## src/rtl/tt_seq_pkg.sv

```systemverilog
// Shared types and default sizes for the TinyTapeout clock/reset sequencer.
// Holds the controller state encoding and the parameter defaults used by the top.
package tt_seq_pkg;

  localparam int DEF_DIV_W     = 16;
  localparam int DEF_DELAY_BIT = 15;
  localparam int DEF_CYCLE_W   = 16;

  localparam int STATE_W = 2;

  typedef enum logic [STATE_W-1:0] {
    ST_HOLD = 2'd0,
    ST_IDLE = 2'd1,
    ST_RUN  = 2'd2,
    ST_STEP = 2'd3
  } seq_state_t;

  function automatic logic seq_busy(input seq_state_t s);
    return s != ST_IDLE;
  endfunction

endpackage

```

## src/rtl/tt_clk_div.sv

```systemverilog
// Half-period divider: strobes toggle once every div_value+1 enabled cycles.
// The period is latched on clear and at each toggle so mid-half changes wait their turn.
module tt_clk_div
  import tt_seq_pkg::*;
#(
  parameter int DIV_W = DEF_DIV_W
) (
  input  logic             CLK,
  input  logic             rst,
  input  logic             clear,
  input  logic             enable,
  input  logic [DIV_W-1:0] div_value,
  output logic             toggle
);

  logic [DIV_W-1:0] count;
  logic [DIV_W-1:0] limit;

  assign toggle = enable && (count == limit);

  always_ff @(posedge CLK or posedge rst) begin
    if (rst) begin
      count <= '0;
      limit <= '0;
    end else if (clear || toggle) begin
      count <= '0;
      limit <= div_value;
    end else if (enable) begin
      count <= count + DIV_W'(1);
    end
  end

endmodule

```

## src/rtl/tt_clk_sequencer.sv

```systemverilog
// Run/halt/step controller driving the TinyTapeout DUT clock and reset pins.
// Define TT_SEQ_STEP_EN to build the single-step (STEP) state; otherwise step_req is ignored.
module tt_clk_sequencer
  import tt_seq_pkg::*;
#(
  parameter int DIV_W     = DEF_DIV_W,
  parameter int DELAY_BIT = DEF_DELAY_BIT,
  parameter int CYCLE_W   = DEF_CYCLE_W
) (
  input  logic               CLK,
  input  logic               rst,
  input  logic [DIV_W-1:0]   div_value,
  input  logic               run_req,
  input  logic               step_req,
  input  logic [CYCLE_W-1:0] stop_count,
  output logic               dut_clk,
  output logic               dut_rst,
  output logic               busy,
  output logic               limit_hit,
  output logic [CYCLE_W-1:0] cycle_count
);

  localparam int DLY_W = DELAY_BIT + 1;

  seq_state_t         state;
  seq_state_t         next_state;
  logic [DLY_W-1:0]   delay_cnt;
  logic [DLY_W-1:0]   delay_cnt_nxt;
  logic               dut_clk_nxt;
  logic               dut_rst_nxt;
  logic               busy_nxt;
  logic               limit_hit_nxt;
  logic [CYCLE_W-1:0] cycle_count_nxt;
  logic               run_prev;
  logic               run_rise;
  logic               tog;
  logic               clk_fall;
  logic               at_limit;
  logic               div_clear;
  logic               div_enable;

`ifndef TT_SEQ_STEP_EN
  logic unused_step_req;
  assign unused_step_req = step_req;
`endif

  assign run_rise   = run_req && !run_prev;
  assign clk_fall   = tog && dut_clk;
  assign at_limit   = (stop_count != '0) && (cycle_count == stop_count);
  assign div_enable = (state != ST_IDLE);

  tt_clk_div #(
    .DIV_W(DIV_W)
  ) u_div (
    .CLK      (CLK),
    .rst      (rst),
    .clear    (div_clear),
    .enable   (div_enable),
    .div_value(div_value),
    .toggle   (tog)
  );

  always_ff @(posedge CLK or posedge rst) begin
    if (rst) begin
      state       <= ST_HOLD;
      dut_clk     <= 1'b0;
      dut_rst     <= 1'b1;
      busy        <= 1'b1;
      limit_hit   <= 1'b0;
      cycle_count <= '0;
      delay_cnt   <= '0;
      run_prev    <= 1'b0;
    end else begin
      state       <= next_state;
      dut_clk     <= dut_clk_nxt;
      dut_rst     <= dut_rst_nxt;
      busy        <= busy_nxt;
      limit_hit   <= limit_hit_nxt;
      cycle_count <= cycle_count_nxt;
      delay_cnt   <= delay_cnt_nxt;
      run_prev    <= run_req;
    end
  end

  // RUN and STEP only ever leave on a falling toggle, so the high half is never cut.
  always_comb begin
    next_state = state;
    case (state)
      ST_HOLD: begin
        if (delay_cnt[DELAY_BIT] && !dut_clk) next_state = ST_IDLE;
      end
      ST_IDLE: begin
        if (run_rise) next_state = ST_RUN;
`ifdef TT_SEQ_STEP_EN
        else if (step_req) next_state = ST_STEP;
`endif
      end
      ST_RUN: begin
        if (clk_fall && (!run_req || at_limit)) next_state = ST_IDLE;
      end
`ifdef TT_SEQ_STEP_EN
      ST_STEP: begin
        if (clk_fall) next_state = ST_IDLE;
      end
`endif
      default: next_state = ST_IDLE;
    endcase
  end

  always_comb begin
    dut_clk_nxt   = dut_clk;
    delay_cnt_nxt = delay_cnt;
    limit_hit_nxt = limit_hit;
    div_clear     = 1'b0;
    dut_rst_nxt   = (next_state == ST_HOLD);
    busy_nxt      = seq_busy(next_state);
    case (state)
      ST_HOLD: begin
        if (next_state == ST_IDLE) begin
          dut_clk_nxt = 1'b0;
          div_clear   = 1'b1;
        end else begin
          if (tog) dut_clk_nxt = !dut_clk;
          if (!delay_cnt[DELAY_BIT]) delay_cnt_nxt = delay_cnt + DLY_W'(1);
        end
      end
      ST_IDLE: begin
        dut_clk_nxt = 1'b0;
        if (next_state != ST_IDLE) div_clear = 1'b1;
        if (next_state == ST_RUN) limit_hit_nxt = 1'b0;
      end
      ST_RUN: begin
        if (tog) dut_clk_nxt = !dut_clk;
        if (next_state == ST_IDLE && at_limit) limit_hit_nxt = 1'b1;
      end
`ifdef TT_SEQ_STEP_EN
      ST_STEP: begin
        if (tog) dut_clk_nxt = !dut_clk;
      end
`endif
      default: dut_clk_nxt = 1'b0;
    endcase
    cycle_count_nxt = (dut_clk_nxt && !dut_clk) ? cycle_count + CYCLE_W'(1) : cycle_count;
  end

endmodule

```

## config.mk

```make
export PLATFORM = asap7
export DESIGN_NAME = tt_clk_sequencer
export DESIGN_NICKNAME = d
export VERILOG_FILES = /design/src/rtl/tt_seq_pkg.sv /design/src/rtl/tt_clk_div.sv /design/src/rtl/tt_clk_sequencer.sv
export SDC_FILE = /design/constraint.sdc
export NUM_CORES = 1
export LEC_CHECK = 0
export ABC_AREA = 0
export BUFFER_PORTS_ARGS = -buffer_cell BUFx2_ASAP7_75t_R
export CORE_MARGIN = 1.2
export CORE_UTILIZATION = 53
export CORNER = TC
export CTS_CLUSTER_DIAMETER = 20
export DETAILED_ROUTE_END_ITERATION = 7
export PLACE_DENSITY_LB_ADDON = 0.12
export SYNTH_ARGS = -nofsm -noshare
export SYNTH_HDL_FRONTEND = slang
export SYNTH_SLANG_ARGS = --single-unit
```

## constraint.sdc

```tcl
# times in ps, capacitances in fF
create_clock -name CLK -period 342 [get_ports CLK]
set_input_delay 34.2 -clock CLK [delete_from_list [all_inputs] [get_ports CLK]]
set_output_delay 34.2 -clock CLK [all_outputs]
set_load 2 [all_outputs]
```

## asap7_excerpts/config.mk

```make
# Some lines of asap7/config.mk
# A value set with ?= is a default, which the design's own settings replace.
export DONT_USE_CELLS          = *x1p*_ASAP7* *xp*_ASAP7*
export DONT_USE_CELLS          += SDF* ICG*
export IO_PLACER_H             ?= M4
export IO_PLACER_V             ?= M5
export MIN_ROUTING_LAYER       ?= M2
export MIN_CLK_ROUTING_LAYER   ?= M4
export MAX_ROUTING_LAYER       ?= M7
```

## asap7_excerpts/tech.lef

```lef
# Some lines of asap7/lef/asap7_tech_1x_201209.lef
LAYER M2
  TYPE ROUTING ;
  DIRECTION HORIZONTAL ;
  WIDTH 0.018 ;
  PITCH 0.045 0.036 ;
END M2
LAYER M3
  TYPE ROUTING ;
  DIRECTION VERTICAL ;
  PITCH 0.036 ;
  WIDTH 0.018 ;
END M3
LAYER M4
  TYPE ROUTING ;
  DIRECTION HORIZONTAL ;
  PITCH 0.048 ;
  WIDTH 0.024 ;
END M4
LAYER M5
  TYPE ROUTING ;
  DIRECTION VERTICAL ;
  PITCH 0.048 ;
  WIDTH 0.024 ;
END M5
LAYER M6
  TYPE ROUTING ;
  DIRECTION HORIZONTAL ;
  PITCH 0.064 ;
  WIDTH 0.032 ;
END M6
LAYER M7
  TYPE ROUTING ;
  DIRECTION VERTICAL ;
  PITCH 0.064 ;
  WIDTH 0.032 ;
  TYPE ROUTING ;
  DIRECTION VERTICAL ;
END M7
# Some lines of asap7/lef/asap7sc7p5t_28_R_1x_220121a.lef
SITE asap7sc7p5t
  CLASS CORE ;
  SIZE 0.054 BY 0.270 ;
END asap7sc7p5t
```

## asap7_excerpts/setRC.tcl

```tcl
# Some lines of asap7/setRC.tcl
# kohm/um and fF/um, for estimates until the routed wires are extracted.
set_layer_rc -layer M2 -resistance 4.62311E-02 -capacitance 1.84542E-01
set_layer_rc -layer M3 -resistance 3.63251E-02 -capacitance 1.53955E-01
set_layer_rc -layer M4 -resistance 2.03083E-02 -capacitance 1.89434E-01
set_layer_rc -layer M5 -resistance 1.93005E-02 -capacitance 1.71593E-01
set_layer_rc -layer M6 -resistance 1.18619E-02 -capacitance 1.76146E-01
set_layer_rc -layer M7 -resistance 1.25311E-02 -capacitance 1.47030E-01
set_wire_rc -signal -resistance 3.23151E-02 -capacitance 1.73323E-01
set_wire_rc -clock -resistance 5.13971E-02 -capacitance 1.44549E-01
```

## asap7_excerpts/cells.lib

```liberty
/* An excerpt, not the whole library; the values are those that the flow read. Cells: for some kinds
   of gate, the type with the most total area after synthesis of run 1. Some cells of the worst
   setup path after layout of run 1 are included. Delay tables are given for some arcs of that path,
   cut to the rows and columns near its slews and loads. Where several tables fit an arc's edges,
   the slowest sets its delay; tables that set no delay on this path are left out. The other tables
   are samples, cut to their first index points. All files have the units and conditions of the
   first. Everything else is left out. */
/* asap7/lib/NLDM/asap7sc7p5t_INVBUF_RVT_TT_nldm_220122.lib.gz */
library (asap7sc7p5t_INVBUF_RVT_TT_nldm_211120) {
  delay_model : table_lookup;
  capacitive_load_unit (1,ff);
  leakage_power_unit : "1pW";
  time_unit : "1ps";
  voltage_unit : "1V";
  input_threshold_pct_fall : 50;
  input_threshold_pct_rise : 50;
  nom_temperature : 25;
  nom_voltage : 0.7;
  output_threshold_pct_fall : 50;
  output_threshold_pct_rise : 50;
  slew_lower_threshold_pct_fall : 10;
  slew_lower_threshold_pct_rise : 10;
  slew_upper_threshold_pct_fall : 90;
  slew_upper_threshold_pct_rise : 90;
  operating_conditions (PVT_0P7V_25C) {
    process : 1;
    temperature : 25;
    voltage : 0.7;
  }
  lu_table_template (delay_template_7x7_x1) {
    variable_1 : input_net_transition;
    variable_2 : total_output_net_capacitance;
  }
  cell (BUFx3_ASAP7_75t_R) {
    area : 0.08748;
    pin (Y) {
      direction : output;
      function : "A";
      max_capacitance : 92.16;
      timing () {
        related_pin : "A";
        timing_sense : positive_unate;
        timing_type : combinational;
        cell_fall (delay_template_7x7_x1) {
          index_1 ("10, 20, 40, 80");
          index_2 ("1.44, 2.88");
          values ( \
            "18.3329, 20.5664", \
            "22.0225, 24.2364", \
            "28.2286, 30.5576", \
            "36.802, 39.3076" \
          );
        }
      }
    }
    pin (A) {
      direction : input;
      capacitance : 0.62959;
    }
  }
  cell (INVx1_ASAP7_75t_R) {
    area : 0.04374;
    leakage_power () {
      value : 51.1588;
    }
    pin (Y) {
      direction : output;
      function : "!A";
      max_capacitance : 46.08;
    }
    pin (A) {
      direction : input;
      capacitance : 0.619928;
    }
  }
}
/* asap7/lib/NLDM/asap7sc7p5t_SEQ_RVT_TT_nldm_220123.lib */
library (asap7sc7p5t_SEQ_RVT_TT_nldm_220123) {
  lu_table_template (delay_template_7x7) {
    variable_1 : input_net_transition;
    variable_2 : total_output_net_capacitance;
  }
  power_lut_template (passive_power_template_7x1) {
    variable_1 : input_transition_time;
  }
  cell (DFFASRHQNx1_ASAP7_75t_R) {
    area : 0.37908;
    leakage_power () {
      value : 288.555;
    }
    pin (QN) {
      direction : output;
      function : "IQN";
      max_capacitance : 46.08;
      timing () {
        related_pin : "CLK";
        timing_sense : non_unate;
        timing_type : rising_edge;
        cell_fall (delay_template_7x7) {
          index_1 ("10, 20, 40");
          index_2 ("0.72, 1.44, 2.88");
          values ( \
            "54.0278, 59.8579, 68.9454", \
            "57.3852, 63.2169, 72.3062", \
            "63.0432, 68.8819, 77.9739" \
          );
        }
      }
    }
    pin (CLK) {
      direction : input;
      capacitance : 0.462899;
      internal_power () {
        when : "(!D * !RESETN * !SETN * !QN)";
        rise_power (passive_power_template_7x1) {
          index_1 ("5, 10, 20");
          values ( \
            "0.267014, 0.264108, 0.259228" \
          );
        }
      }
    }
    pin (D) {
      direction : input;
      capacitance : 0.561679;
    }
    pin (RESETN) {
      direction : input;
      capacitance : 0.73979;
    }
    pin (SETN) {
      direction : input;
      capacitance : 1.07945;
    }
    ff (IQN,IQNN) {
      clear : "!SETN";
      clocked_on : "CLK";
      next_state : "!D";
      preset : "!RESETN";
    }
  }
}
/* asap7/lib/NLDM/asap7sc7p5t_SIMPLE_RVT_TT_nldm_211120.lib.gz */
library (asap7sc7p5t_SIMPLE_RVT_TT_nldm_211120) {
  lu_table_template (delay_template_7x7_x1) {
    variable_1 : input_net_transition;
    variable_2 : total_output_net_capacitance;
  }
  cell (AND3x1_ASAP7_75t_R) {
    area : 0.08748;
    leakage_power () {
      value : 100.76;
    }
    pin (Y) {
      direction : output;
      function : "(A * B * C)";
      max_capacitance : 46.08;
    }
    pin (A) {
      direction : input;
      capacitance : 0.589755;
    }
    pin (B) {
      direction : input;
      capacitance : 0.553015;
    }
    pin (C) {
      direction : input;
      capacitance : 0.55229;
    }
  }
  cell (OR3x1_ASAP7_75t_R) {
    area : 0.08748;
    leakage_power () {
      value : 98.7865;
    }
    pin (Y) {
      direction : output;
      function : "(A) + (B) + (C)";
      max_capacitance : 46.08;
      timing () {
        related_pin : "A";
        timing_sense : positive_unate;
        timing_type : combinational;
        cell_fall (delay_template_7x7_x1) {
          index_1 ("20, 40");
          index_2 ("0.72, 1.44, 2.88");
          values ( \
            "29.6559, 33.2429, 39.1567", \
            "35.1281, 38.7962, 44.7739" \
          );
        }
      }
      timing () {
        related_pin : "C";
        timing_sense : positive_unate;
        timing_type : combinational;
        cell_fall (delay_template_7x7_x1) {
          index_1 ("20, 40, 80");
          index_2 ("1.44, 2.88, 5.76");
          values ( \
            "34.7543, 40.6799, 50.9759", \
            "38.4776, 44.4442, 54.7112", \
            "43.9123, 50.0861, 60.5315" \
          );
        }
      }
    }
    pin (A) {
      direction : input;
      capacitance : 0.591509;
    }
    pin (B) {
      direction : input;
      capacitance : 0.553062;
    }
    pin (C) {
      direction : input;
      capacitance : 0.553348;
    }
  }
  cell (XNOR2x1_ASAP7_75t_R) {
    area : 0.17496;
    pin (Y) {
      direction : output;
      function : "(A * B) + (!A * !B)";
      max_capacitance : 46.08;
      timing () {
        related_pin : "B";
        timing_sense : negative_unate;
        timing_type : combinational;
        when : "!A";
        cell_rise (delay_template_7x7_x1) {
          index_1 ("20, 40");
          index_2 ("0.72, 1.44");
          values ( \
            "13.9732, 17.0987", \
            "17.5456, 21.2578" \
          );
        }
      }
    }
    pin (A) {
      direction : input;
      capacitance : 1.51956;
    }
    pin (B) {
      direction : input;
      capacitance : 1.51635;
    }
  }
  cell (XNOR2x2_ASAP7_75t_R) {
    area : 0.16038;
    leakage_power () {
      value : 236.537;
    }
    pin (Y) {
      direction : output;
      function : "(A * B) + (!A * !B)";
      max_capacitance : 92.16;
    }
    pin (A) {
      direction : input;
      capacitance : 0.972655;
    }
    pin (B) {
      direction : input;
      capacitance : 0.940348;
    }
  }
}
```

# [After elaboration in Yosys (flattened, before gate mapping)]
# Cells that the tools add are included.
# W data, S select, Z words.
[op_classes] n_reduce_logical=21 addsub=3 bitwise=2 n_eq_ne=10 muxes=16
[op_table] cell="$add A16 B1 Y16 const B" count=3
[op_table] cell="$mux W16" count=3
[op_table] cell="$eq A16 B16 Y1" count=2
[op_table] cell="$reduce_bool A16 Y1" count=1
[op_table] cell="$logic_and A1 B1 Y1" count=8
[op_table] cell="$mux W1" count=6
[op_table] cell="$mux W2" count=3
[op_table] cell="$pmux W1 S2" count=3
[op_table] cell="$pmux W2 S3" count=1
[op_table] cell="$reduce_and A3 Y1" count=2
[op_table] cell="$eq A2 B1 Y1 const B" count=2
[op_table] cell="$eq A2 B2 Y1 const B" count=2
[op_table] cell="$logic_not A2 Y1" count=2
[op_table] cell="$ne A2 B1 Y1 const B" count=2
[op_table] cell="$ne A2 B2 Y1 const B" count=2
[op_table] cell="$reduce_bool A2 Y1" count=2
[op_table] cell="$logic_not A1 Y1" count=3
[op_table] cell="$logic_or A1 B1 Y1" count=2
[op_table] cell="$not A1 Y1" count=2
[op_table] cell="$reduce_and A2 Y1" count=1
[totals] regBits=71

# [Logic depth before layout (Yosys ltp)]
# Gate-level depths: netlist of run 1.
[logic_depth] ltp_word=11 mapped_depth=8 mapped_depth_nobuf=6

# [Cells and area by module]
# From an unflattened synthesis of run 1, not the netlist that was laid out.
[unflattened] hier_cells=368 area_unflattened_um2=58.553
[by_module_without_submodules] module="tt_clk_sequencer" n_inst=1 cells_per_inst=204 area_per_inst_um2=33.126
[by_module_without_submodules] module="tt_clk_div" n_inst=1 cells_per_inst=164 area_per_inst_um2=25.428

# [Worst setup path before layout of run 1]
# OpenSTA, ideal clock, no wires.
[synth_timing] path_type="reg-to-reg" from="register u_div.count[10]" to="register cycle_count[13]" path_slack_ps=-18.1 t_arrival_ps=332.8 synth_period_minus_slack_ps=360.1 stages_incl_launch_ff=8 cell_sequence="DFFASRHQNx1 XOR2x2 OR4x1 OR4x1 OR4x1 BUFx3 OR3x1 XNOR2x1"
[synth_via] elab_chain_len=10
[synth_lines] element="start, declared" line_no="tt_clk_div.sv:16" source="logic [DIV_W-1:0] count;"
[synth_lines] element="start signal, assigned" line_no="tt_clk_div.sv:29" source="count <= count + DIV_W'(1);"
[synth_lines] element="$eq A16 B16 Y1 *" line_no="tt_clk_div.sv:19" source="assign toggle = enable && (count == limit);"
[synth_lines] element="$logic_and A1 B1 Y1 *" line_no="tt_clk_div.sv:19"
[synth_lines] element="$logic_and A1 B1 Y1" line_no="tt_clk_sequencer.sv:48" source="assign clk_fall = tog && dut_clk;"
[synth_lines] element="$logic_and A1 B1 Y1" line_no="tt_clk_sequencer.sv:99" source="if (clk_fall && (!run_req || at_limit)) next_state = ST_IDLE;"
[synth_lines] element="$mux W2" line_no="tt_clk_sequencer.sv:99"
[synth_lines] element="$pmux W2 S3" line_no="tt_clk_sequencer.sv:88" source="case (state)"
[synth_lines] element="$eq A2 B1 Y1" line_no="tt_clk_sequencer.sv:119" source="if (next_state == ST_IDLE) begin"
[synth_lines] element="$mux W1" line_no="tt_clk_sequencer.sv:119"
[synth_lines] element="$pmux W1 S2 *" line_no="tt_clk_sequencer.sv:117" source="case (state)"
[synth_lines] element="$logic_and A1 B1 Y1 *" line_no="tt_clk_sequencer.sv:143" source="cycle_count_nxt = (dut_clk_nxt && !dut_clk) ? cycle_count + CYCLE_W'(1) : cycle_count;"
[synth_lines] element="end signal, assigned" line_no="tt_clk_sequencer.sv:79" source="cycle_count <= cycle_count_nxt;"
[synth_lines] element="end, declared" line_no="tt_clk_sequencer.sv:20" source="output logic [CYCLE_W-1:0] cycle_count"
# Mark *: on every way between the ends. The rest lies on a longest branch, timed or not.
# A chain may end at the register's enable or synchronous reset.

# [Final worst setup path of run 1]
[layout_timing] from="register cycle_count[0]" to="register cycle_count[13]"
[layout_via] elab_chain_len=10
[layout_lines] element="$eq A16 B16 Y1" line_no="tt_clk_sequencer.sv:49" source="assign at_limit = (stop_count != '0) && (cycle_count == stop_count);"
[layout_lines] element="$logic_and A1 B1 Y1" line_no="tt_clk_sequencer.sv:49"
[layout_lines] element="$logic_or A1 B1 Y1" line_no="tt_clk_sequencer.sv:99"
[layout_lines] element="$logic_and A1 B1 Y1" line_no="tt_clk_sequencer.sv:99"
[layout_lines] element="$mux W2" line_no="tt_clk_sequencer.sv:99"
[layout_lines] element="$pmux W2 S3" line_no="tt_clk_sequencer.sv:88"
[layout_lines] element="$eq A2 B1 Y1" line_no="tt_clk_sequencer.sv:119"
[layout_lines] element="$mux W1" line_no="tt_clk_sequencer.sv:119"
[layout_lines] element="$pmux W1 S2" line_no="tt_clk_sequencer.sv:117"
[layout_lines] element="$logic_and A1 B1 Y1" line_no="tt_clk_sequencer.sv:143"
# Parallel ways exist; a longest one is shown, timed or not.

# [Cells and area after synthesis of run 1, for the excerpt's cell types]
[synth_cells_by_type] cell="DFFASRHQNx1" count=71 area_um2=26.915
[synth_cells_by_type] cell="XNOR2x2" count=31 area_um2=4.972
[synth_cells_by_type] cell="AND3x1" count=30 area_um2=2.624
[synth_cells_by_type] cell="OR3x1" count=26 area_um2=2.274
[synth_cells_by_type] cell="INVx1" count=51 area_um2=2.231
[synth_cells_by_type] cell="XNOR2x1" count=5 area_um2=0.875
[synth_cells_by_type] cell="BUFx3" count=1 area_um2=0.087
[synth_cells_by_type] cell="other types (21)" count=140 area_um2=15.426
[synth_cells_by_type] cell="total" count=355 area_um2=55.404

# [Cell delays on the worst setup path of the routed design of run 1]
# Extracted parasitics: loads include the wires, and delays are computed at the effective capacitance, not at the whole load.
[layout_path_start] path_type="reg-to-reg" launch_clk_at_ps=64.3
[layout_path_arcs] cell="DFFASRHQNx1" arc="CLK->QN" edge_in_out="rise->fall" input_wire_delay_ps=0.0 input_slew_ps=34.2 output_load_fF=1.50 arc_delay_ps=67.6 t_out_ps=131.9
[layout_path_arcs] cell="OR4x1" arc="D->Y" edge_in_out="fall->fall" input_wire_delay_ps=0.1 input_slew_ps=28.2 output_load_fF=2.57 arc_delay_ps=50.0 t_out_ps=182.0
[layout_path_arcs] cell="OR3x1" arc="A->Y" edge_in_out="fall->fall" input_wire_delay_ps=0.3 input_slew_ps=27.5 output_load_fF=2.17 arc_delay_ps=38.2 t_out_ps=220.5
[layout_path_arcs] cell="OR3x1" arc="C->Y" edge_in_out="fall->fall" input_wire_delay_ps=0.2 input_slew_ps=22.5 output_load_fF=1.79 arc_delay_ps=36.6 t_out_ps=257.3
[layout_path_arcs] cell="OR5x1" arc="E->Y" edge_in_out="fall->fall" input_wire_delay_ps=0.2 input_slew_ps=20.4 output_load_fF=2.14 arc_delay_ps=56.4 t_out_ps=314.0
[layout_path_arcs] cell="BUFx3" arc="A->Y" edge_in_out="fall->fall" input_wire_delay_ps=0.2 input_slew_ps=27.5 output_load_fF=1.68 arc_delay_ps=24.7 t_out_ps=338.9
[layout_path_arcs] cell="OR3x1" arc="B->Y" edge_in_out="fall->fall" input_wire_delay_ps=0.2 input_slew_ps=9.1 output_load_fF=2.26 arc_delay_ps=35.2 t_out_ps=374.3
[layout_path_arcs] cell="XNOR2x1" arc="B->Y" edge_in_out="fall->rise" input_wire_delay_ps=0.2 input_slew_ps=23.7 output_load_fF=0.63 arc_delay_ps=14.2 t_out_ps=388.8
[layout_capture] t_arrival_ps=388.8 required_ps=388.6 path_slack_ps=-0.2

==> results of run 1 <==
[state kept, by name, indices dropped and copies added (netlist names)]
name         count
u_div.count     16
state            2
busy             1
u_div.limit     16
dut_clk          1
dut_rst          1
limit_hit        1
delay_cnt       16
run_prev         1
cycle_count     16
[power groups by stage]
stage	clock network (mW)	logic, mW	registers [mW]
2_1_floorplan	0	0.247	0.315
3_5_place_dp	0	0.300	0.319
3_3_place_gp	0	0.297	0.317
6_report	0.163	0.309	0.311
4_1_cts	0.166	0.308	0.312
5_1_grt	0.172	0.323	0.315
[worst max-delay path: cells and delay by family, from the launching register on]
kind | cells | cell delay (ps)
DFF | 1 | 68
buffers and inverters | 1 | 25
xor gates and xnor gates | 1 | 14
and+or+nand+nor | 5 | 216
[layout make-up]
type	count	area [um^2]	area share, %
flip-flops and latches	71	26.9	37.5
multi-input cells	221	25.5	35.6
repair buffers	129	10.1	14.1
tie cells	71	3.11	4.33
inverters	51	2.25	3.13
well taps	74	2.16	3.01
clock buffers	13	1.41	1.97
clock inverters	3	0.262	0.366
[synth_stat cells (all sizes together)]
library cell   n  area [um^2]
DFFASRHQN     71         26.9
INV           51         2.23
XNOR2         36         5.85
AND3          30         2.62
OR3           26         2.27
OR4           21         2.14
XOR2          21         3.37
AO21          19         1.66
OAI21         12         1.40
BUF           11        0.816
NAND2         10        0.875
OR5            8        0.933
AND2           7        0.612
NOR2           6        0.525
OR2            6        0.525
OA21           4        0.408
AO22           3        0.394
AND4           2        0.204
AOI21          2        0.233
OA211          2        0.233
OA31           2        0.437
AO221          1        0.146
AO222          1        0.175
AO31           1        0.233
OAI22          1        0.146
TIEHI          1       0.0437
[final timing paths]
path | slack (ps) | to | cells past startpoint
worst max-delay path | -0.2 | cycle_count[13] | 7
worst min-delay path | 9 | delay_cnt[11] | 4
worst max register to register | -0.2 | cycle_count[13] | 7
worst min register to register | 57 | delay_cnt[5] | 1
max in group asynchronous | 228 | limit_hit | 5
min in group CLK | 15 | u_div.limit[6] | 4
[cell families after synthesis]
| logic type | synth area share, % |
|---|---|
| compound gates | 9.87 |
| xor+xnor | 16.6 |
| buf+inv | 5.50 |
| flops | 48.6 |
| other cells | 0.0789 |
| simple gates | 19.3 |
[timing repair]
action / in CTS / in global routing
gates resized for setup: 0 / 2
setup buffers: 1 / 5
hold buffers: 36 / 1
endpoints found under the setup margin: 1 / 15
pin swaps: 0 / 6
endpoints found under the hold margin: 32 / 1
[per-stage QoR]
stage	TNS (ps)	std cells	setup WS, ps	cell area (um^2)	total power, mW
2_1_floorplan	-8.09	425	-5.87	58.5	0.562
3_3_place_gp	0	574	8.71	66.7	0.614
3_5_place_dp	0	574	7.52	66.7	0.618
4_1_cts	0	627	0.458	71.1	0.785
5_1_grt	-12.8	633	-5.21	71.7	0.810
6_report	-0.194	633	-0.194	71.7	0.783
[per-layer routing]
layer	track usage (%)	part of all wire, %	wire [um]
M2	16.8	36	365
M3	16.0	51	524
M4	2.75	8.5	87
M5	3.41	4.2	43
M6	0	0	0
M7	0	0	0
==> results.env, run 1 <==
FINISH.UTILIZATION_PCT=70.7
CTS_ROOT_BUF='BUFx2_ASAP7_75t_R'
MAXCAP_VIOLATIONS=0
POST-DP-HPWL_UM=757
POST-ROUTE-PERIOD-UTIL_PCT=100
FIRSTDRTPASSITERS=4
TIMING.CLOCK.SKEW_PS=6.81
NUMBER_OF_NETS_AT_THE_END_OF_THE_FLOW=590
PWR-SHARE-COMB_PCT=39.4
CRITPATHKIND='reg2reg'
FINALHOLDVIOLCOUNT=0
POWER.SHARE.CLOCK_PCT=20.9
FLIP_FLOP_AND_LATCH_COUNT_AFTER_SYNTHESIS=71
GLOBALPLACE.CONGESTION=0.527
WORST_SLEW_PIN_SLEW_PS=115
CRIT_START='cycle_count[0]'
CLKSLEWWORSTSETUPHOLDPATHS_PS=37
RATIO_OF_TOTAL_POWER_TO_CELL_AREA_nW_PER_UM2=10900
SYNTH.CELL_AREA_UM2=55.4
DIE-HEIGHT_UM=12.6
TIMING_MAX_TRANSITION_VIOLATIONS_FINAL=0
PWR-SHARE-SEQ_PCT=39.7
COMMONEST_CELLS_AFTER_ROUTING_FILL_AND_TAPS_ASIDE='BUFx2_ASAP7_75t_R, DFFASRHQNx1_ASAP7_75t_R, TIEHIx1_ASAP7_75t_R, INVx1_ASAP7_75t_R, BUFx3_ASAP7_75t_R'
CTS_SINKS=71
DRT_DRC_VIOLATIONS_LEFT=0
SLEW-LIMIT-HEADROOM_PCT=64.0
AREA_ADDED_BETWEEN_SYNTHESIS_AND_FINISH_PCT=29.5
DIE_W_UM=12.6
MAX_CLOCK_FREQ_GHz=2.92
GRT_START_MAX_NET_PINS=38
CLOCK_TREE_FROM_TRITONCTS='built'
HTREE_LEVELS=3
SYNTHDISTINCTLIBCELLS=28
DRT_TOTAL_WL_UM=1020
NUMCTSBUFFERS=9
P_SW_SHARE_PCT=33.7
GRT_PASS1_WL_UM=1660
CRITICAL_PATH.MAX_FANOUT=3
TIMING.FINAL.SETUP_VIOLATIONS=1
SYNTH.YOSYS.SEQ_AREA_SHARE_PCT=48.6
TOTAL_INTERNAL_POWER_uW=519
PLACE.PORT_BUFFERS=54
FINALCRITICALPERIOD_PS=342
CRITICAL_PATH.REG2REG.STARTPOINT='cycle_count[0]'
ANTENNA_LEFT=0
GRT_PASS1_VIAS=3651
CLK_LATENCY_PS=66
WORST_HOLD_SLACK_PS=8.62
VIAS=3862
SLOWEST_STAGE='DFFASRHQNx1_ASAP7_75t_R'
NUM_ANTENNA_CELLS=0
FILLERS=508
MAX-VDD-IR-DROP_mV=4.80
START_UTIL_PCT=54.6
POST_ROUTE_CELLS_DRIVE_ABOVE_1_SHARE_PCT=39.7
FINAL_COMMON_CELL='BUFx2_ASAP7_75t_R'
HP-CLASS='in2async'
GLOBAL_ROUTE.OVERFLOW_TOTAL=0
STARTPOINT_TYPE='flop'
CRITICAL-PATH-MAX-STAGE-DELAY_PS=68
CRITICAL_PATH.ENDPOINT_TYPE='flop'
PLACEMENT_ROWS=37
DESIGN.CORE.AREA_UM2=101
SYNTHESIS.INSTANCES=355
SWITCHINGPOWER_uW=264
DIE_AREA_UM2=159
GRT_SETUP_UNREPAIRED='yes'
SYNTH-WARNING-COUNT=1
IOS=56
TIMING.CRITICAL_PATH.REQUIRED_PS=389
CRITICAL_PATH_ARRIVAL_PS=389
PATH_COMMON_CELL='OR3x1_ASAP7_75t_R'
GRT.TOTAL_USAGE_PCT=7.94
POWER.LEAKAGE_nW=54.0
CRITICAL_PATH.CELL_CHAIN='OR4x1 -> OR3x1 -> OR3x1 -> OR5x1 -> BUFx3 -> OR3x1 -> XNOR2x1'
ROUTE.DETAILED.VIAS_PER_INST=6.10
DRT_ITER0_DRC=75
OUTCOME='complete, but fails checks'
SETUP_WS_PS=-0.194
SYN_AREA_PER_CELL_UM2=0.156
DRT-WIRELENGTH-PER-CELL_UM=1.61
FAILED_CHECKS='setup timing'
CTS_MAX_PATH_BUFFERS=2
(Power assumes the default switching activity.)
==> run 2: changes to the inputs <==
Settings changed: CELL_PAD_IN_SITES_DETAIL_PLACEMENT set to 1, CELL_PAD_IN_SITES_GLOBAL_PLACEMENT set to 1, CORE_UTILIZATION 53 to 36, SKIP_LAST_GASP set to 1.
==> results.env, run 2 (synthesis results as in run 1) <==
POWER.LEAKAGE_nW=53.2
FILLERS=998
FIRSTDRTPASSITERS=4
CRITPATHKIND='reg2reg'
POST-ROUTE-PERIOD-UTIL_PCT=100
WORST_SLEW_PIN_SLEW_PS=120
PRECTSSETUPSLACK_PS=-6.46
DETAILROUTE.WIRELENGTH.M3_UM=593
CRITICAL_PATH.CELL_CHAIN='XOR2x2 -> OR4x1 -> OR4x1 -> OR4x1 -> BUFx6f -> OR5x1 -> XNOR2x2'
POST-DP-HPWL_UM=877
DRT-WIRELENGTH-PER-CELL_UM=1.81
DIE_W_UM=14.8
NUM_ANTENNA_CELLS=0
CTS_SINKS=71
POST_ROUTE_CELLS_DRIVE_ABOVE_1_SHARE_PCT=37.9
DRT_TOTAL_WL_UM=1150
CLKSLEWWORSTSETUPHOLDPATHS_PS=24
MAX_CLOCK_FREQ_GHz=2.92
HOLD-PATH-CELL-COUNT=3
FINALHOLDVIOLCOUNT=0
FINALCRITICALPERIOD_PS=342
DRT_ITER0_DRC=103
CLOCK_TREE_FROM_TRITONCTS='built'
DESIGN.CORE.AREA_UM2=150
NUMBER_OF_NETS_AT_THE_END_OF_THE_FLOW=576
CLK_LATENCY_PS=64
TIMING_MAX_TRANSITION_VIOLATIONS_FINAL=0
DIE_AREA_UM2=219
CTS_ROOT_BUF='BUFx4_ASAP7_75t_R'
HP-CLASS='in2reg'
ROUTE.DETAILED.VIAS_PER_INST=6.07
COMMONEST_CELLS_AFTER_ROUTING_FILL_AND_TAPS_ASIDE='BUFx2_ASAP7_75t_R, DFFASRHQNx1_ASAP7_75t_R, TIEHIx1_ASAP7_75t_R, INVx1_ASAP7_75t_R, BUFx3_ASAP7_75t_R'
TIMING.CRITICAL_PATH.REQUIRED_PS=390
DRT_DRC_VIOLATIONS_LEFT=0
SETUP_WS_PS=0.0975
SLOWEST_STAGE='DFFASRHQNx1_ASAP7_75t_R'
CRITICAL_PATH.MAX_FANOUT=7
GRT_START_MAX_NET_PINS=37
FINAL_COMMON_CELL='BUFx2_ASAP7_75t_R'
CRITICAL-PATH-MAX-STAGE-DELAY_PS=65
PLACE.PORT_BUFFERS=54
GRT_PASS1_VIAS=3896
AREA_ADDED_BETWEEN_SYNTHESIS_AND_FINISH_PCT=28.6
TIMING.CLOCK.SKEW_PS=4.65
NUMCTSBUFFERS=9
HTREE_LEVELS=3
IOS=56
START_UTIL_PCT=37.0
GRT_SETUP_UNREPAIRED='yes'
VIAS=3846
ANTENNA_LEFT=0
MAXCAP_VIOLATIONS=0
WL_M4_UM=69
GRT.TOTAL_USAGE_PCT=6.85
GLOBAL_ROUTE.OVERFLOW_TOTAL=0
STARTPOINT_TYPE='flop'
SLEW-LIMIT-HEADROOM_PCT=62.5
CTS_MAX_PATH_BUFFERS=2
PATH_COMMON_CELL='OR4x1_ASAP7_75t_R'
CRITICAL_PATH.ENDPOINT_TYPE='flop'
PLACEMENT_ROWS=45
GLOBALPLACE.CONGESTION=0.523
R2R_CELLS=7
CRITICAL_PATH_ARRIVAL_PS=390
DRT-M2-WL_UM=445
RATIO_OF_TOTAL_POWER_TO_CELL_AREA_nW_PER_UM2=11300
GRT_PASS1_WL_UM=1880
OUTCOME='finished, final reports clean'
MAX-VDD-IR-DROP_mV=2.50
TNS_PS=0
TIMING.FINAL.SETUP_VIOLATIONS=0
DIE-HEIGHT_UM=14.8
run 2: power breakdown:
| part | internal [mW] | switching (mW) | leakage (nW) | total, mW |
|---|---|---|---|---|
| clock network | 0.0977 | 0.0848 | 2.40 | 0.182 |
| registers | 0.265 | 0.0447 | 11.0 | 0.310 |
| logic | 0.180 | 0.131 | 39.7 | 0.311 |
run 2: layout make-up:
| class | count | area (um^2) | area share, % |
|---|---|---|---|
| sequential | 71 | 26.9 | 37.8 |
| multi-input combinational | 221 | 25.4 | 35.7 |
| timing repair buffer | 115 | 9.08 | 12.8 |
| tie | 71 | 3.11 | 4.36 |
| tap | 90 | 2.62 | 3.68 |
| inverter | 51 | 2.25 | 3.15 |
| clock buffer | 14 | 1.78 | 2.50 |
| clock inverter | 1 | 0.0875 | 0.123 |
run 2: path summary, 6_finish.rpt:
check                           startpoint              end  slack (ps)
max                        u_div.limit[14]  cycle_count[11]         0.1
min                           div_value[4]   u_div.limit[4]           5
max reg2reg                u_div.limit[14]  cycle_count[11]         0.1
min reg2reg                   delay_cnt[5]     delay_cnt[5]          58
max in group asynchronous              rst   u_div.limit[6]         228
min in group asynchronous              rst        limit_hit          12
run 2: repair_timing:
item | 4_1_cts | 5_1_grt
gates resized for setup | 0 | 0
endpoints found under the setup margin | 6 | 13
hold buffers | 20 | 0
gates cloned | 1 | 0
pin swaps | 8 | 4
endpoints found under the hold margin | 28 | 0
setup buffers | 2 | 1
run 2: critical path: cells and delay by family (launching register included):
family	cells	cell delay, ps
DFF	1	65
buffers and inverters	1	26
xor gates and xnor gates	2	62
and+or+nand+nor	4	172
run 2: stage by stage:
step	cell area (um^2)	cells	utilization [%]	total power, mW	hold slack [ps]
final	71.2	634	47.6	0.803	4.87
after global routing	71.2	634	47.6	0.836	1.39
after CTS	71.2	633	47.6	0.810	1.78
after detailed placement	67.6	595	45.2	0.624	46.0
after global placement	67.6	595	45.2	0.620	45.9
after floorplan	58.5	425	-	0.562	23.8
run 2: routing by layer:
metal  GRT usage, %  part of all wire [%]
M2             14.4                    39
M3             14.3                    52
M4             1.97                   6.0
M5             2.69                   3.6
M6                0                     0
M7                0                     0
==> run 3: changes to the inputs <==
Settings changed: SYNTH_HIERARCHICAL set to 1, SYNTH_MINIMUM_KEEP_SIZE set to 0.
==> results.env, run 3 <==
GRT_PASS1_WL_UM=1990
PLACE.PORT_BUFFERS=54
RATIO_OF_TOTAL_POWER_TO_CELL_AREA_nW_PER_UM2=11000
MAXCAP_VIOLATIONS=0
NUMBER_OF_NETS_AT_THE_END_OF_THE_FLOW=607
CRITICAL_PATH_ARRIVAL_PS=448
SYNTH-WARNING-COUNT=33
POST-LAYOUT-TOTAL-POWER_uW=836
STARTPOINT_TYPE='flop'
FIRSTDRTPASSITERS=4
NUM_ANTENNA_CELLS=0
MAX_CLOCK_FREQ_GHz=2.49
SYNTH_COMB_AREA_LEADER='simple AND/OR/NAND/NOR gates'
GLOBAL_ROUTE.OVERFLOW_TOTAL=0
DIE_AREA_UM2=230
HP-CLASS='in2reg'
POST-DP-HPWL_UM=935
CRITICAL_PATH.MAX_FANOUT=7
TIMING.FINAL.SETUP_VIOLATIONS=15
HTREE_LEVELS=3
OUTCOME='complete, but fails checks'
COMMONEST_CELLS_AFTER_ROUTING_FILL_AND_TAPS_ASIDE='BUFx2_ASAP7_75t_R, DFFASRHQNx1_ASAP7_75t_R, TIEHIx1_ASAP7_75t_R, BUFx3_ASAP7_75t_R, INVx1_ASAP7_75t_R'
GLOBALPLACE.CONGESTION=0.531
NUMCTSBUFFERS=9
IOS=56
SLEW-LIMIT-HEADROOM_PCT=66.0
POST_SYNTH_MOST_FREQUENT_CELLS='DFFASRHQNx1_ASAP7_75t_R, INVx1_ASAP7_75t_R, XOR2x2_ASAP7_75t_R'
GRT_START_MAX_NET_PINS=33
CTS_ROOT_BUF='BUFx4_ASAP7_75t_R'
DESIGN.CORE.AREA_UM2=158
YOSYSMOSTFREQUENTCELL='DFFASRHQNx1_ASAP7_75t_R'
TIMING_MAX_TRANSITION_VIOLATIONS_FINAL=0
CRITPATHKIND='reg2reg'
YOSYS.AREA.TOP_TYPE='DFFASRHQNx1_ASAP7_75t_R'
YOSYS.AREA_SHARE.SIMPLE_PCT=17.9
VIAS=4106
SYNTHESIS.INSTANCES=368
POST_ROUTE_CELLS_DRIVE_ABOVE_1_SHARE_PCT=46.9
FLIP_FLOP_AND_LATCH_COUNT_AFTER_SYNTHESIS=71
SYNTH.YOSYS.SEQ_AREA_SHARE_PCT=46.0
SYNTHDISTINCTLIBCELLS=29
CLK_LATENCY_PS=64
MAX-VDD-IR-DROP_mV=3.13
DIE-HEIGHT_UM=15.2
ROUTE.DETAILED.VIAS_PER_INST=6.15
TIMING.CLOCK.SKEW_PS=4.03
SYNTH-COMPOUND-AREA-SHARE_PCT=12.7
SYNTH.CELL_AREA_UM2=58.6
FINAL_COMMON_CELL='BUFx2_ASAP7_75t_R'
CTS_MAX_PATH_BUFFERS=2
SYN_AREA_PER_CELL_UM2=0.159
YOSYS.AREA.TOP_TYPE_SHARE_PCT=46.0
SYNTH_ASYNC_SR_FLOP_SHARE_PCT=100
GRT.TOTAL_USAGE_PCT=6.90
CRITICAL_PATH.ENDPOINT_TYPE='flop'
FINALCRITICALPERIOD_PS=401
TIMING.CRITICAL_PATH.REQUIRED_PS=389
GRT_SETUP_UNREPAIRED='yes'
FINALHOLDVIOLCOUNT=0
DRT-WIRELENGTH-PER-CELL_UM=1.86
CLOCK_TREE_FROM_TRITONCTS='built'
AREA_ADDED_BETWEEN_SYNTHESIS_AND_FINISH_PCT=29.5
POST-ROUTE-PERIOD-UTIL_PCT=117
START_UTIL_PCT=37.2
SETUP_WS_PS=-58.9
GRT_PASS1_VIAS=4076
ANTENNA_LEFT=0
SYNTH_TOP_CELLS_BY_AREA='DFFASRHQNx1_ASAP7_75t_R, XOR2x2_ASAP7_75t_R, XNOR2x2_ASAP7_75t_R, OR4x1_ASAP7_75t_R, OA211x2_ASAP7_75t_R'
DRT_DRC_VIOLATIONS_LEFT=0
DIE_W_UM=15.2
YOSYS.AREA_SHARE.XOR_XNOR_PCT=17.7
DRT_ITER0_DRC=84
FAILED_CHECKS='setup timing'
TNS_PS=-656
YS.FLOP_TYPE='DFFASRHQNx1_ASAP7_75t_R'
PLACEMENT_ROWS=46
POWER.LEAKAGE_nW=59.1
WORST_SLEW_PIN_SLEW_PS=109
CLKSLEWWORSTSETUPHOLDPATHS_PS=24
DRT_TOTAL_WL_UM=1240
YOSYS.AREA_SHARE.ADDER_PCT=0
CTS_SINKS=71
run 3: repair_timing:
action                                 4_1_cts  5_1_grt
endpoints found under the hold margin       26        4
resized for setup                            2        0
setup buffers                                7        9
hold buffers                                19        4
pin swaps                                   13       10
setup endpoints to repair                   18       29
run 3: cell type report:
type                            count  area, um^2
Fill cell                        1038        81.8
Multi-Input combinational cell    236        28.4
Sequential cell                    71        26.9
Timing Repair Buffer              135        10.9
Tie cell                           71        3.11
Tap cell                           92        2.68
Inverter                           47        2.10
Clock buffer                       12        1.37
Clock inverter                      4       0.335
run 3: metrics by stage:
step	hold WS, ps	instances	setup WS [ps]	utilization (%)	instance area (um^2)
floorplan	23.8	437	-77.0	-	61.9
global placement	47.5	614	-53.4	45.1	71.0
detailed placement	46.9	614	-58.7	45.1	71.0
CTS	1.77	656	-62.0	47.5	74.9
global route	1.37	668	-69.5	48.1	75.8
finish	4.68	668	-58.9	48.1	75.8
run 3: where the power goes:
group / internal, mW / leakage (nW) / switching, mW
Combinational: 0.217 / 45.9 / 0.140
Clock: 0.0776 / 2.07 / 0.0921
Sequential: 0.265 / 11.1 / 0.0446
Total: 0.559 / 59.1 / 0.276
run 3: worst paths after layout:
path	from	slack, ps	cells after the start	to
min in group asynchronous	rst	6	3	delay_cnt[6]
worst max-delay path	u_div/limit[15]	-59	10	cycle_count[13]
worst min register to register	limit_hit	56	1	limit_hit
worst min-delay path	div_value[10]	5	4	u_div/limit[10]
worst max register to register	u_div/limit[15]	-59	10	cycle_count[13]
max in group asynchronous	rst	216	4	dut_rst
run 3: worst max-delay path, stage by stage, from the launching register on:
cell and delay, ps:
DFFASRHQNx1_ASAP7_75t_R 67, XOR2x2_ASAP7_75t_R 33, OR4x1_ASAP7_75t_R 37, OR4x1_ASAP7_75t_R 49
NOR2x2_ASAP7_75t_R 15, NAND2x1_ASAP7_75t_R 10, AO21x1_ASAP7_75t_R 22, OR5x1_ASAP7_75t_R 50
BUFx6f_ASAP7_75t_R 24, OR5x1_ASAP7_75t_R 46, XNOR2x2_ASAP7_75t_R 30
run 3: kinds of logic after synthesis:
group	after synthesis
simple gates	109
buf+inv	59
compound gates	63
flops	71
other cells	2
xor+xnor	64
run 3: per-layer routing:
| layer | part of all wire [%] | vias up | wire length (um) | GRT usage, % |
|---|---|---|---|---|
| M7 | 0 | - | 0 | 0 |
| M6 | 0 | 0 | 0 | 0 |
| M5 | 4.2 | 0 | 52 | 2.99 |
| M4 | 4.8 | 42 | 60 | 1.68 |
| M3 | 53 | 152 | 656 | 14.6 |
| M2 | 38 | 2339 | 473 | 14.3 |
| M1 | - | 1573 | - | - |
